## src/rtl/gardner_pkg.sv

```systemverilog
// Shared definitions for the Gardner timing recovery chain.
//   ONE / HALF : Q1.15 constants
//   DATA_W     : loop-filter / step word width
//   MU_W       : fractional interval width
//   sat_clamp  : clamps an 18-bit signed value into [lo, hi], returns DATA_W bits
package gardner_pkg;

  localparam int ONE    = 32768;
  localparam int HALF   = 16384;
  localparam int DATA_W = 16;
  localparam int MU_W   = 16;

  // lo/hi are expected to be non-negative and fit in DATA_W bits.
  function automatic logic [DATA_W-1:0] sat_clamp(input logic signed [17:0] x,
                                                  input logic signed [17:0] lo,
                                                  input logic signed [17:0] hi);
    logic signed [17:0] r;
    if (x < lo)      r = lo;
    else if (x > hi) r = hi;
    else             r = x;
    return DATA_W'(r);
  endfunction

endpackage

```

## src/rtl/timing_nco_if.sv

```systemverilog
// Bundle between the timing NCO and its neighbours.
//   en, loop_err_valid, loop_err : sample valid and loop-filter steering
//   strobe, mu, sym_phase, step  : interpolator request, interval, TED phase, debug step
// master drives the inputs of the NCO; slave is the NCO itself.
interface timing_nco_if;
  import gardner_pkg::*;

  logic                     en;
  logic                     loop_err_valid;
  logic signed [DATA_W-1:0] loop_err;
  logic                     strobe;
  logic [MU_W-1:0]          mu;
  logic                     sym_phase;
  logic [DATA_W-1:0]        step;

  modport master (
    output en, loop_err_valid, loop_err,
    input  strobe, mu, sym_phase, step
  );

  modport slave (
    input  en, loop_err_valid, loop_err,
    output strobe, mu, sym_phase, step
  );

endinterface

```

## src/rtl/timing_nco.sv

```systemverilog
// Timing-control NCO for Gardner symbol timing recovery.
// Modulo-1 decrementing counter (Q1.15, 15-bit) advanced on each valid sample.
// Each underflow issues a one-cycle strobe with mu = min(2*eta_old, 32767) and
// toggles sym_phase (on-time / midpoint). The step is nominal + loop error,
// clamped to [STEP_MIN, STEP_MAX].
// Ports:
//   clk   : system clock, rising edge
//   rst_n : asynchronous active-low reset
//   bus   : timing_nco_if.slave (en, loop_err_valid, loop_err in;
//           strobe, mu, sym_phase, step out)
module timing_nco
  import gardner_pkg::*;
#(
  parameter int NOMINAL_STEP = 16384,
  parameter int STEP_MIN     = 12288,
  parameter int STEP_MAX     = 20480
) (
  input  logic         clk,
  input  logic         rst_n,
  timing_nco_if.slave  bus
);

  localparam logic signed [17:0] NOM_S = 18'(NOMINAL_STEP);
  localparam logic signed [17:0] MIN_S = 18'(STEP_MIN);
  localparam logic signed [17:0] MAX_S = 18'(STEP_MAX);
  localparam logic [14:0]        ETA_RST = 15'h7fff;
  localparam logic [MU_W-1:0]    MU_MAX  = MU_W'(ONE - 1);

  logic [14:0]        eta_q, eta_d;
  logic [DATA_W-1:0]  step_q, step_d;
  logic               strobe_q, strobe_d;
  logic [MU_W-1:0]    mu_q, mu_d;
  logic               sym_phase_q, sym_phase_d;

  logic signed [17:0] step_raw;
  logic signed [16:0] diff;
  logic               underflow;
  logic [MU_W-1:0]    eta_x2;

  always_comb begin
    step_raw = NOM_S + {{2{bus.loop_err[DATA_W-1]}}, bus.loop_err};
    step_d   = step_q;
    if (bus.loop_err_valid) step_d = sat_clamp(step_raw, MIN_S, MAX_S);
  end

  // The counter always sees step_q, so a step loaded this cycle applies on the
  // next en. Underflow wraps by +1.0, which is just the low 15 bits of diff.
  always_comb begin
    diff        = signed'({2'b00, eta_q}) - signed'({1'b0, step_q});
    underflow   = diff[16];
    eta_x2      = {eta_q, 1'b0};
    eta_d       = eta_q;
    strobe_d    = 1'b0;
    mu_d        = mu_q;
    sym_phase_d = sym_phase_q;
    if (bus.en) begin
      eta_d = 15'(diff);
      if (underflow) begin
        strobe_d    = 1'b1;
        mu_d        = eta_x2[MU_W-1] ? MU_MAX : eta_x2;
        sym_phase_d = ~sym_phase_q;
      end
    end
  end

  always_ff @(posedge clk or negedge rst_n) begin
    if (!rst_n) begin
      eta_q       <= ETA_RST;
      step_q      <= DATA_W'(NOMINAL_STEP);
      strobe_q    <= 1'b0;
      mu_q        <= '0;
      sym_phase_q <= 1'b1;
    end else begin
      eta_q       <= eta_d;
      step_q      <= step_d;
      strobe_q    <= strobe_d;
      mu_q        <= mu_d;
      sym_phase_q <= sym_phase_d;
    end
  end

  assign bus.strobe    = strobe_q;
  assign bus.mu        = mu_q;
  assign bus.sym_phase = sym_phase_q;
  assign bus.step      = step_q;

endmodule
```

## src/flat_wrapper.sv

```systemverilog
// flat-port wrapper written by rule: the top's interface ports become plain ports
module timing_nco_flat import gardner_pkg::*;
#(
  parameter int NOMINAL_STEP = 16384,
  parameter int STEP_MIN     = 12288,
  parameter int STEP_MAX     = 20480
)
  (clk, rst_n, bus_en, bus_loop_err_valid, bus_loop_err, bus_strobe, bus_mu, bus_sym_phase, bus_step);
  timing_nco_if bus_i ();
  input  logic clk;
  input  logic rst_n;
  input wire logic [$bits(bus_i.en)-1:0] bus_en;
  input wire logic [$bits(bus_i.loop_err_valid)-1:0] bus_loop_err_valid;
  input wire logic [$bits(bus_i.loop_err)-1:0] bus_loop_err;
  output wire logic [$bits(bus_i.strobe)-1:0] bus_strobe;
  output wire logic [$bits(bus_i.mu)-1:0] bus_mu;
  output wire logic [$bits(bus_i.sym_phase)-1:0] bus_sym_phase;
  output wire logic [$bits(bus_i.step)-1:0] bus_step;
  assign bus_i.en = bus_en;
  assign bus_i.loop_err_valid = bus_loop_err_valid;
  assign bus_i.loop_err = bus_loop_err;
  assign bus_strobe = bus_i.strobe;
  assign bus_mu = bus_i.mu;
  assign bus_sym_phase = bus_i.sym_phase;
  assign bus_step = bus_i.step;
  timing_nco #(.NOMINAL_STEP(NOMINAL_STEP), .STEP_MIN(STEP_MIN), .STEP_MAX(STEP_MAX)) u_core (.clk(clk), .rst_n(rst_n), .bus(bus_i));
endmodule
```

## config.mk

```make
export PLATFORM = ihp-sg13g2
export DESIGN_NAME = timing_nco_flat
export DESIGN_NICKNAME = d
export VERILOG_FILES = /design/src/rtl/gardner_pkg.sv /design/src/rtl/timing_nco_if.sv /design/src/rtl/timing_nco.sv /design/src/flat_wrapper.sv
export SDC_FILE = /design/constraint.sdc
export NUM_CORES = 1
export LEC_CHECK = 0
export BUFFER_PORTS_ARGS = -buffer_cell sg13g2_buf_4
export CORE_MARGIN = 20
export CORE_UTILIZATION = 61
export CTS_CLUSTER_SIZE = 4
export DETAILED_ROUTE_END_ITERATION = 8
export PLACE_DENSITY = 0.87
export SYNTH_ARGS = -nofsm -noshare
export SYNTH_HDL_FRONTEND = slang
export SYNTH_SLANG_ARGS = --single-unit
export TNS_END_PERCENT = 100
```

## constraint.sdc

```tcl
create_clock -name clk -period 3.95 [get_ports clk]
set_input_delay 0.395 -clock clk [delete_from_list [all_inputs] [get_ports clk]]
set_output_delay 0.395 -clock clk [all_outputs]
set_load 0.01 [all_outputs]
```

==> results of run 1 <==
[cells in the mapped netlist, types with 5 or more instances]
| library cell | n | share of area [%] |
|---|---|---|
| buf_1 | 12 | 1.6 |
| or2_1 | 5 | 0.81 |
| nor4_1 | 33 | 6.4 |
| a21oi_1 | 31 | 5.0 |
| a22oi_1 | 16 | 3.1 |
| dfrbpq_1 | 47 | 41 |
| nor4_2 | 12 | 4.7 |
| o21ai_1 | 24 | 3.9 |
| buf_2 | 6 | 0.97 |
| a21o_1 | 5 | 1.1 |
| xnor2_1 | 23 | 5.9 |
| nand2b_1 | 7 | 1.1 |
| nor3_1 | 23 | 3.7 |
| inv_1 | 36 | 3.5 |
| and2_1 | 5 | 0.81 |
| nand3_1 | 18 | 2.9 |
| nor2_1 | 17 | 2.2 |
| nand2_1 | 30 | 3.9 |
[layout by cell type (no fill, tap or decap), types with 12 or more instances in the layout]
| cell | count |
|---|---|
| a21oi_1 | 31 |
| nand3_1 | 18 |
| a22oi_1 | 16 |
| o21ai_1 | 24 |
| buf_1 | 36 |
| nand2_1 | 30 |
| nor4_2 | 12 |
| nor2_1 | 17 |
| nor4_1 | 33 |
| nor3_1 | 23 |
| buf_4 | 60 |
| dfrbpq_1 | 47 |
| inv_1 | 37 |
| xnor2_1 | 23 |
[state kept, by name (all words and copies together), names as in the netlist]
signal	flops
u_core.eta_q	15
u_core.bus.mu	15
u_core.bus.step	15
u_core.bus.strobe	1
u_core.bus.sym_phase	1
[power by group through the flow]
stage / Sequential (uW) / Combinational [uW] / Clock [uW]
after floorplan: 992 / 459 / 0
after global placement: 1010 / 639 / 0
after detailed placement: 1020 / 666 / 0
after CTS: 1010 / 670 / 190
after global routing: 1030 / 736 / 209
final: 1010 / 671 / 187
[metal layers]
metal	global-route usage, %	wire (um)
Metal4	0	597
Metal2	22.68	5710
Metal3	13.10	4997
Metal5	0	16
[critical path: stages, from the launching register on]
cell,delay (ns)
dfrbpq_1,0.26
nand2_2,0.11
a21o_1,0.14
a221oi_1,0.39
nand3_1,0.17
nor3_1,0.19
nor3_2,0.12
a21oi_2,0.12
buf_1,0.15
buf_1,0.17
buf_1,0.19
nor4_1,0.10
nor4_2,0.14
[per-stage QoR]
step	utilization, %	cell area, sq um	hold slack (ns)	power, uW
6_report	75.08	6506	0.3143	1866
5_1_grt	75.08	6506	0.3134	1971
4_1_cts	75.08	6506	0.3133	1867
3_5_place_dp	73.51	6370	0.2960	1682
3_3_place_gp	73.51	6370	0.2763	1644
2_1_floorplan	-	5619	0.2603	1451
[cell type report]
type,count,area [sq um],area share [%]
Clock buffer,9,130.6,2.008
Inverter,37,206.8,3.179
Timing Repair Buffer,87,1002,15.39
Sequential cell,47,2302,35.39
Tie cell,2,14.52,0.2231
Clock inverter,1,5.443,0.08366
Multi-Input combinational cell,270,2845,43.73
[kinds of logic after synthesis]
| group | synth area share (%) |
|---|---|
| AND/OR/NAND/NOR | 29.75 |
| AO/OA/AOI/OAI | 14.41 |
| buffers and inverters | 8.148 |
| flip-flops | 41.03 |
| XOR/XNOR | 6.208 |
| multiplexers | 0.3233 |
| other | 0.1293 |
[path summary, 6_finish.rpt]
kind                                    start                   to  slack [ns]
max                        u_core.bus.step[7]     u_core.bus.mu[5]        1.56
min                          u_core.eta_q[12]     u_core.eta_q[12]        0.31
max reg2reg                u_core.bus.step[7]     u_core.bus.mu[5]        1.56
min reg2reg                  u_core.eta_q[12]     u_core.eta_q[12]        0.31
max in group asynchronous               rst_n    u_core.bus.mu[14]        2.83
min in group asynchronous               rst_n  u_core.bus.step[12]        0.35
==> summary.md, run 1 <==
| Metric | Value |
|---|---|
| Initial antenna violation count | 0 |
| Sw Pwr | 588.8 uW |
| Final Non-Filler Cells | 453 |
| Clk pwr share | 10.0% |
| Via density | 6.585 |
| Worst Hold Depth | 1 |
| Max_slew headroom | 83.07% |
| Worst-Margin Slew | 0.4245 ns |
| Detailed Route Iter0 Violations | 233 |
| Clock transition at path regs | 0.05 ns |
| Full die area | 18470 sq um |
| Final Skew | 0.01115 ns |
| RSZ-0062 raised after global routing | false |
| WP data required | 4.04 ns |
| Post-CTS Setup Repair Bufs | 0 |
| Crit path DAT | 2.49 ns |
| Max-cap violations | 0 |
| Setup tns final | 0 ns |
| Max-fanout violation count | 0 |
| Pre-Repair DR Iteration Count | 4 |
| Clock buffer depth | 2 |
| Vias post-DR | 2983 |
| Area delta synth->final | 15.94% |
| First-pass GRT wire length | 18040 um |
| Flop pwr share | 54.0% |
| Vias in the first global route | 2893 |
| Dpl ws | 1.655 ns |
| Clock latency at the later pin of the worst-skew pair | 0.24 ns |
| Placed cells | 443 |
| Post-Synthesis Cells | 378 |
| Gr ovfl total | 0 |
| Final nets | 474 |
| Sink Count | 47 |
| Final WS setup | 1.555 ns |
| Cell internal pwr | 1277 uW |
| Die width | 135.9 um |
| Core area | 8666 sq um |
| Layout cell share with drive strength beyond 1 | 17.22% |
| Hold Path Class | reg2reg |
| Total wire length | 11320 um |
| Worst IR Drop VDD | 0.002636 V |
| Max frequency | 417.6 MHz |
| Combinational Power Share | 35.9% |
| Largest net degree at the start of global routing | 9 |
| Fillers | 391 |
| CTS tree | built |
| Final setup fails | 0 |
| Main synth FF type | dfrbpq_1 |
| Sw frac | 31.56% |
| Reg2Reg Depth | 12 |
| Setup crit end kind | flip-flop |
| Crit path max fanout | 8 |
| Slew Viols, Final | 0 |
| Gpl congestion | 0.5438 |
| Remaining DRCs | 0 |
| Tap cells | 0 |
| Final worst path period share | 60.63% |
| Tmin final | 2.395 ns |
| Yosys warns | 1 |
| Syn Area/Cell | 14.85 sq um |
| Outcome | finished clean |
| Final antenna-violating net count | 0 |
| Post-cts resize count | 0 |
| IO Pins | 54 |
| FP Rows | 24 |
| Setup CP Type | reg2reg |
| Detail Placement HPWL | 9006 um |
| Flops & latches, synth | 47 |
| H-tree depth | 3 |
| Cell variety after synth | 34 |
| CTS buffer count | 9 |
| Critical Path Source Type | flip-flop |
| Hold_buf cts | 0 |
| Synth Cell Area | 5612 sq um |
| Diode count | 0 |
| Power Dens Cells | 286.8 nW/um^2 |
| GRT Total Usage | 8.651% |
| Sequential share of the synthesized area | 41.03% |
| Final Hold Fails | 0 |
| Per-cell routed wire length | 24.99 um |
| Die H | 135.9 um |
| Leak Pwr | 0.1760 uW |
| Starting Density | 64.76% |
| Port-buffer cells | 51 |
| CTS Root Buffer Type | buf_4 |
Power figures use the tool's default switching activity.
==> run 2, diff against run 1 <==
Settings changed: CORE_UTILIZATION 61 to 52, PLACE_DENSITY 0.87 to 0.79.
Clock period 3.95 ns to 2.05 ns, I/O delays scaled along.
==> summary.md, run 2 (synthesis gave the netlist of run 1 again) <==
| Metric | Value |
|---|---|
| Final hold slack | 0.1271 ns (-0.1872 ns) |
| Final setup fails | 0 (unchanged) |
| Max-fanout violation count | 0 (unchanged) |
| Final Non-Filler Cells | 463 (+2.2%) |
| Setup tns final | 0 ns (unchanged) |
| Per-cell routed wire length | 25.05 um (+0.22%) |
| Worst r2r dst | u_core.bus.mu[8] |
| Critical Path End | u_core.bus.mu[8] |
| Setup crit end kind | flip-flop |
| Gpl congestion | 0.5495 (+1.0%) |
| Final worst path period share | 92.66% (+32 points) |
| Final antenna-violating net count | 0 (unchanged) |
| Commonest cells after routing, fill and taps aside | buf_4 (60), dfrbpq_1 (47), buf_1 (43) |
| Final Hold Fails | 0 (unchanged) |
| Worst Hold Depth | 2 (+1) |
| Layout cell share with drive strength beyond 1 | 17.49% (+0.28 points) |
| Total wire length | 11600 um (+2.4%) |
| Final WS setup | 0.1504 ns (-1.405 ns) |
| First-pass GRT wire length | 18170 um (+0.71%) |
| Final core utilization | 64.62% (-10 points) |
| Metal2 wire length | 5746 um (+0.63%) |
| Worst IR Drop VDD | 0.006569 V (+150%) |
| Tap cells | 0 (unchanged) |
| RSZ-0062 raised after global routing | false |
| Top Layer Used | Metal4 |
| Slew Viols, Final | 0 (unchanged) |
| Die H | 143.9 um (+5.9%) |
| IO Pins | 54 (unchanged) |
| Max frequency | 526.4 MHz (+26%) |
| Largest net degree at the start of global routing | 9 (unchanged) |
| Sink Count | 47 (unchanged) |
| Final Skew | 0.007782 ns (-0.003363 ns) |
| Reg2reg start | u_core.eta_q[8] |
| Detail Placement HPWL | 9143 um (+1.5%) |
| Area delta synth->final | 17.33% |
| Outcome | finished clean |
| H-tree depth | 3 (unchanged) |
| Placed cells | 452 (+2.0%) |
| Commonest non-fill, non-tap cell in the layout | buf_4 |
| Full die area | 20700 sq um (+12%) |
| Worst-Margin Slew | 0.3335 ns (-0.09104 ns) |
| WP data required | 2.17 ns (-1.87 ns) |
| Leak Pwr | 0.2569 uW (+46%) |
| Via density | 6.581 (about the same) |
| CTS tree | built |
| FP Rows | 26 (+8.3%) |
| CTS buffer count | 9 (unchanged) |
| Reg2Reg Depth | 10 (-2) |
| Critical Path Source Type | flip-flop |
| Dpl ws | 0.08748 ns (-1.567 ns) |
| Final nets | 484 (+2.1%) |
| Clock buffer depth | 2 (unchanged) |
| Setup CP Type | reg2reg |
| Worst R2R Setup Slack | 0.15 ns (-1.40 ns) |
| Clock transition at path regs | 0.05 ns (about the same) |
| Crit path launch | u_core.eta_q[8] |
| Crit path max fanout | 8 (unchanged) |
| Power Dens Cells | 550.5 nW/um^2 (+92%) |
| Crit path DAT | 2.02 ns (-0.47 ns) |
| GRT Total Usage | 7.769% (-0.88 points) |
| Vias post-DR | 3047 (+2.1%) |
| Detailed Route Iter0 Violations | 313 (+34%) |
| Port-buffer cells | 51 (unchanged) |
| Remaining DRCs | 0 (unchanged) |
| Core area | 10190 sq um (+18%) |
| Tmin final | 1.900 ns (-0.4951 ns) |
| Fillers | 554 (+42%) |
| Vias in the first global route | 2937 (+1.5%) |
| Max_slew headroom | 86.70% (+3.6 points) |
| Initial antenna violation count | 0 (unchanged) |
| CTS Root Buffer Type | buf_4 |
| Max-cap violations | 0 (unchanged) |
| Starting Density | 55.07% (-9.7 points) |
| Diode count | 0 (unchanged) |
| WL Metal3 | 5305 um (+6.2%) |
| Hold Path Class | in2reg |
| Gr ovfl total | 0 (unchanged) |
| Clock latency at the later pin of the worst-skew pair | 0.24 ns (about the same) |
| Die width | 143.9 um (+5.9%) |
| Pre-Repair DR Iteration Count | 4 (unchanged) |
| Metal4 Wirelength | 544 um (-8.9%) |
-- run 2: cell count changes in the layout (fill, tap and decap cells not counted), sizes merged --
cell | previous run | this run
buf | 96 | 106
-- run 2: stage by stage --
step           power, uW  instance area [sq um]
2_1_floorplan       2796                   5619
3_3_place_gp        3190                   6436
3_5_place_dp        3248                   6436
4_1_cts             3620                   6572
5_1_grt             3830                   6584
6_report            3625                   6584
-- run 2: what timing repair did --
action / CTS / global route
hold buffers: 0 / 0
setup endpoints to repair: 0 / 15
setup buffers: 0 / 1
resized for setup: 0 / 3
-- run 2: metal layers --
metal / vias up / global-route usage [%]
Metal5: - / 0
Metal4: 0 / 0.1598
Metal3: 107 / 12.44
Metal2: 1389 / 19.27
Metal1: 1551 / -
-- run 2: report_power, final --
part,switching (uW),internal [uW]
combinational,705,629
clock,204,163
sequential,233,1690
total,1140,2480
-- run 2: critical path, cell delays in order (launching register included) --
cell      delay, ns
dfrbpq_1       0.25
xnor2_1        0.14
nor3_2         0.08
a221oi_1       0.30
nand3_1        0.15
nor3_1         0.17
or3_1          0.15
a221oi_1       0.09
buf_1          0.17
nor3_1         0.22
nor4_2         0.07
-- run 2: final cells by class --
cell class                 instances  area, sq um  share of cell area (%)
timing repair buffer              97         1080                   16.40
inverter                          37        206.8                   3.141
tie                                2        14.52                  0.2204
clock inverter                     1        5.443                 0.08267
multi-input combinational        270         2845                   43.21
clock buffer                       9        130.6                   1.984
sequential                        47         2302                   34.97
-- run 2: how the worst min path moves through the flow --
stage | from | end
2_1_floorplan | u_core.eta_q[12] | u_core.eta_q[12]
3_3_place_gp | u_core.eta_q[12] | u_core.eta_q[12]
3_5_place_dp | u_core.eta_q[12] | u_core.eta_q[12]
4_1_cts | bus_loop_err_valid | u_core.bus.step[13]
5_1_grt | bus_loop_err_valid | u_core.bus.step[13]
6_report | bus_loop_err_valid | u_core.bus.step[13]
==> run 3, diff against run 2 <==
==> constraint.sdc (replaced) <==
create_clock -name clk -period 2.05 [get_ports clk]
set_input_delay 0.41 -clock clk [delete_from_list [all_inputs] [get_ports clk]]
set_output_delay 0.41 -clock clk [all_outputs]
set_load 0.01 [all_outputs]
==> summary.md, run 3 (synthesis gave the netlist of run 1 again) <==
| Metric | Value |
|---|---|
| Outcome | finished clean |
| Layout cell share with drive strength beyond 1 | 18.12% (+0.63 points) |
| Worst min-delay path endpoint | u_core.eta_q[12] |
| Tmin final | 1.938 ns (+0.03801 ns) |
| Sw frac | 31.09% (-0.43 points) |
| FP Rows | 26 (unchanged) |
| Setup CP Type | reg2reg |
| Sink Count | 47 (unchanged) |
| Worst r2r dst | u_core.bus.mu[11] |
| Reg2reg start | u_core.eta_q[7] |
| Pwr Total | 3598 uW (-0.74%) |
| Via density | 6.504 (-1.2%) |
| Max-fanout violation count | 0 (unchanged) |
| Pre-Repair DR Iteration Count | 4 (unchanged) |
| Die width | 143.9 um (unchanged) |
| Max frequency | 516.1 MHz (-2.0%) |
| Clk pwr share | 9.8% (-0.3 points) |
| Crit path max fanout | 8 (unchanged) |
| Detail Placement HPWL | 9032 um (-1.2%) |
| Total wire length | 11250 um (-2.9%) |
| Port-buffer cells | 51 (unchanged) |
| Reg2Reg Depth | 10 (unchanged) |
| Combinational Power Share | 36.4% (-0.4 points) |
| Final nets | 479 (-1.0%) |
| Commonest cells after routing, fill and taps aside | buf_4 (60), dfrbpq_1 (47), inv_1 (37), buf_1 (37), nor4_1 (32) |
| Setup tns final | 0 ns (unchanged) |
| RSZ-0062 raised after global routing | false |
| Gpl congestion | 0.5438 (-1.0%) |
| Sw Pwr | 1119 uW (-2.1%) |
| Diode count | 0 (unchanged) |
| Final setup fails | 0 (unchanged) |
| Gr ovfl total | 0 (unchanged) |
| Clock transition at path regs | 0.04 ns (about the same) |
| Hold Path Class | reg2reg |
| Tap cells | 0 (unchanged) |
| Vias post-DR | 2979 (-2.2%) |
| Critical Path Source Type | flip-flop |
| Starting Density | 55.07% (unchanged) |
| Worst Hold Depth | 1 (-1) |
| Delay-heaviest family, CP | simple AND/OR/NAND/NOR gates |
| Initial antenna violation count | 0 (unchanged) |
| Max-cap violations | 0 (unchanged) |
| Leak Pwr | 0.2624 uW (+2.2%) |
| Clock latency at the later pin of the worst-skew pair | 0.23 ns (about the same) |
| Power Dens Cells | 548.3 nW/um^2 (-0.39%) |
| Detailed Route Iter0 Violations | 241 (-23%) |
| Largest net degree at the start of global routing | 9 (unchanged) |
| CTS tree | built |
| Crit path DAT | 2.04 ns (+0.02 ns) |
| Die H | 143.9 um (unchanged) |
| GRT Total Usage | 7.769% (unchanged) |
| Hold_buf cts | 0 (unchanged) |
| WP data required | 2.15 ns (-0.02 ns) |
| Worst R2R Setup Slack | 0.11 ns (-0.04 ns) |
| Area delta synth->final | 16.91% |
| Full die area | 20700 sq um (unchanged) |
| Flop pwr share | 53.8% (+0.7 points) |
| Final worst path period share | 94.52% (+1.9 points) |
| Slew Viols, Final | 0 (unchanged) |
| Worst path depth | 10 (unchanged) |
| Clock buffer depth | 2 (unchanged) |
| Worst IR Drop VDD | 0.007661 V (+17%) |
| Crit-path slowest cell | a221oi_1 |
| Final Skew | 0.006287 ns (-0.001495 ns) |
| Final WS setup | 0.1124 ns (-0.03801 ns) |
| Per-cell routed wire length | 24.57 um (-1.9%) |
| Vias in the first global route | 2943 (+0.20%) |
| First-pass GRT wire length | 18140 um (-0.20%) |
| Worst-Margin Slew | 0.3560 ns (+0.02250 ns) |
| Max_slew headroom | 85.80% (-0.90 points) |
| H-tree depth | 3 (unchanged) |
| CTS buffer count | 9 (unchanged) |
| IO Pins | 54 (unchanged) |
| CP Cell Sequence | nand2_2 -> a21o_1 -> a221oi_1 -> nand3_1 -> nor3_1 -> or3_1 -> a221oi_1 -> buf_1 -> nor3_1 -> nor4_2 |
| Cell internal pwr | 2479 uW (-0.13%) |
| Remaining DRCs | 0 (unchanged) |
| Final core utilization | 64.39% (-0.23 points) |
| Core area | 10190 sq um (unchanged) |
| Hold path start | u_core.eta_q[12] |
| CTS Root Buffer Type | buf_4 |
| Commonest non-fill, non-tap cell in the layout | buf_4 |
| CP Buf/Inv Count | 1 (unchanged) |
| Final antenna-violating net count | 0 (unchanged) |
| Setup crit end kind | flip-flop |
| Dpl ws | 0.1092 ns (+0.02173 ns) |
| Crit path launch | u_core.eta_q[7] |
| Final Hold Fails | 0 (unchanged) |
| CP max stage delay | 0.33 ns (+0.03 ns) |
[run 3: cell types whose count changed in the layout (fill, tap and decap cells not counted), sizes merged]
cell / previous run / this run
buf: 106 / 101
[run 3: worst register-to-register path, delay by kind of cell, from the launching register on]
| family | cells | stage delay, ns |
|---|---|---|
| and+or+nand+nor | 6 | 0.85 |
| AOI/OAI and AO/OA | 3 | 0.56 |
| DFF | 1 | 0.24 |
| buffers and inverters | 1 | 0.16 |
[run 3: power by group through the flow]
| stage | Sequential, uW | Combinational (uW) | Clock (uW) |
|---|---|---|---|
| 2_1_floorplan | 1910 | 884 | 0 |
| 3_3_place_gp | 1940 | 1250 | 0 |
| 3_5_place_dp | 1950 | 1290 | 0 |
| 4_1_cts | 1940 | 1290 | 372 |
| 5_1_grt | 1980 | 1450 | 401 |
| 6_report | 1940 | 1310 | 353 |
[run 3: worst max-delay path by stage]
stage / endpoint / slack, ns
6_report: u_core.bus.mu[11] / 0.11
5_1_grt: u_core.bus.mu[3] / 0.0005
4_1_cts: u_core.bus.mu[11] / 0.09
3_5_place_dp: u_core.bus.mu[11] / 0.11
3_3_place_gp: u_core.bus.mu[4] / 0.15
2_1_floorplan: u_core.bus.mu[10] / 0.27
[run 3: repair_timing]
item	in CTS	in global routing
gates resized for setup	0	5
setup endpoints to repair	0	12
setup buffers	0	2
[run 3: area by class of cell]
class | count | area (sq um)
fill | 540 | 3629
clock buffer | 9 | 130.6
inverter | 37 | 206.8
sequential | 47 | 2302
clock inverter | 1 | 5.443
timing repair buffer | 92 | 1045
tie | 2 | 14.52
multi-input combinational | 270 | 2856
[run 3: through the flow]
stage                     std cells  hold WS, ns  area, sq um
after detailed placement        446       0.2749         6392
final                           458       0.2834         6561
after CTS                       456       0.2901         6528
after global routing            458       0.3008         6561
after global placement          446       0.2734         6392
after floorplan                 379       0.2603         5619
[run 3: layer usage]
metal | vias to the layer above | global-route usage, % | wire [um] | part of all wire [%]
Metal1 | 1550 | - | - | -
Metal2 | 1335 | 19.24 | 5641 | 50
Metal3 | 92 | 12.58 | 5198 | 46
Metal4 | 2 | 0 | 397 | 3.5
Metal5 | - | 0 | 16 | 0.14
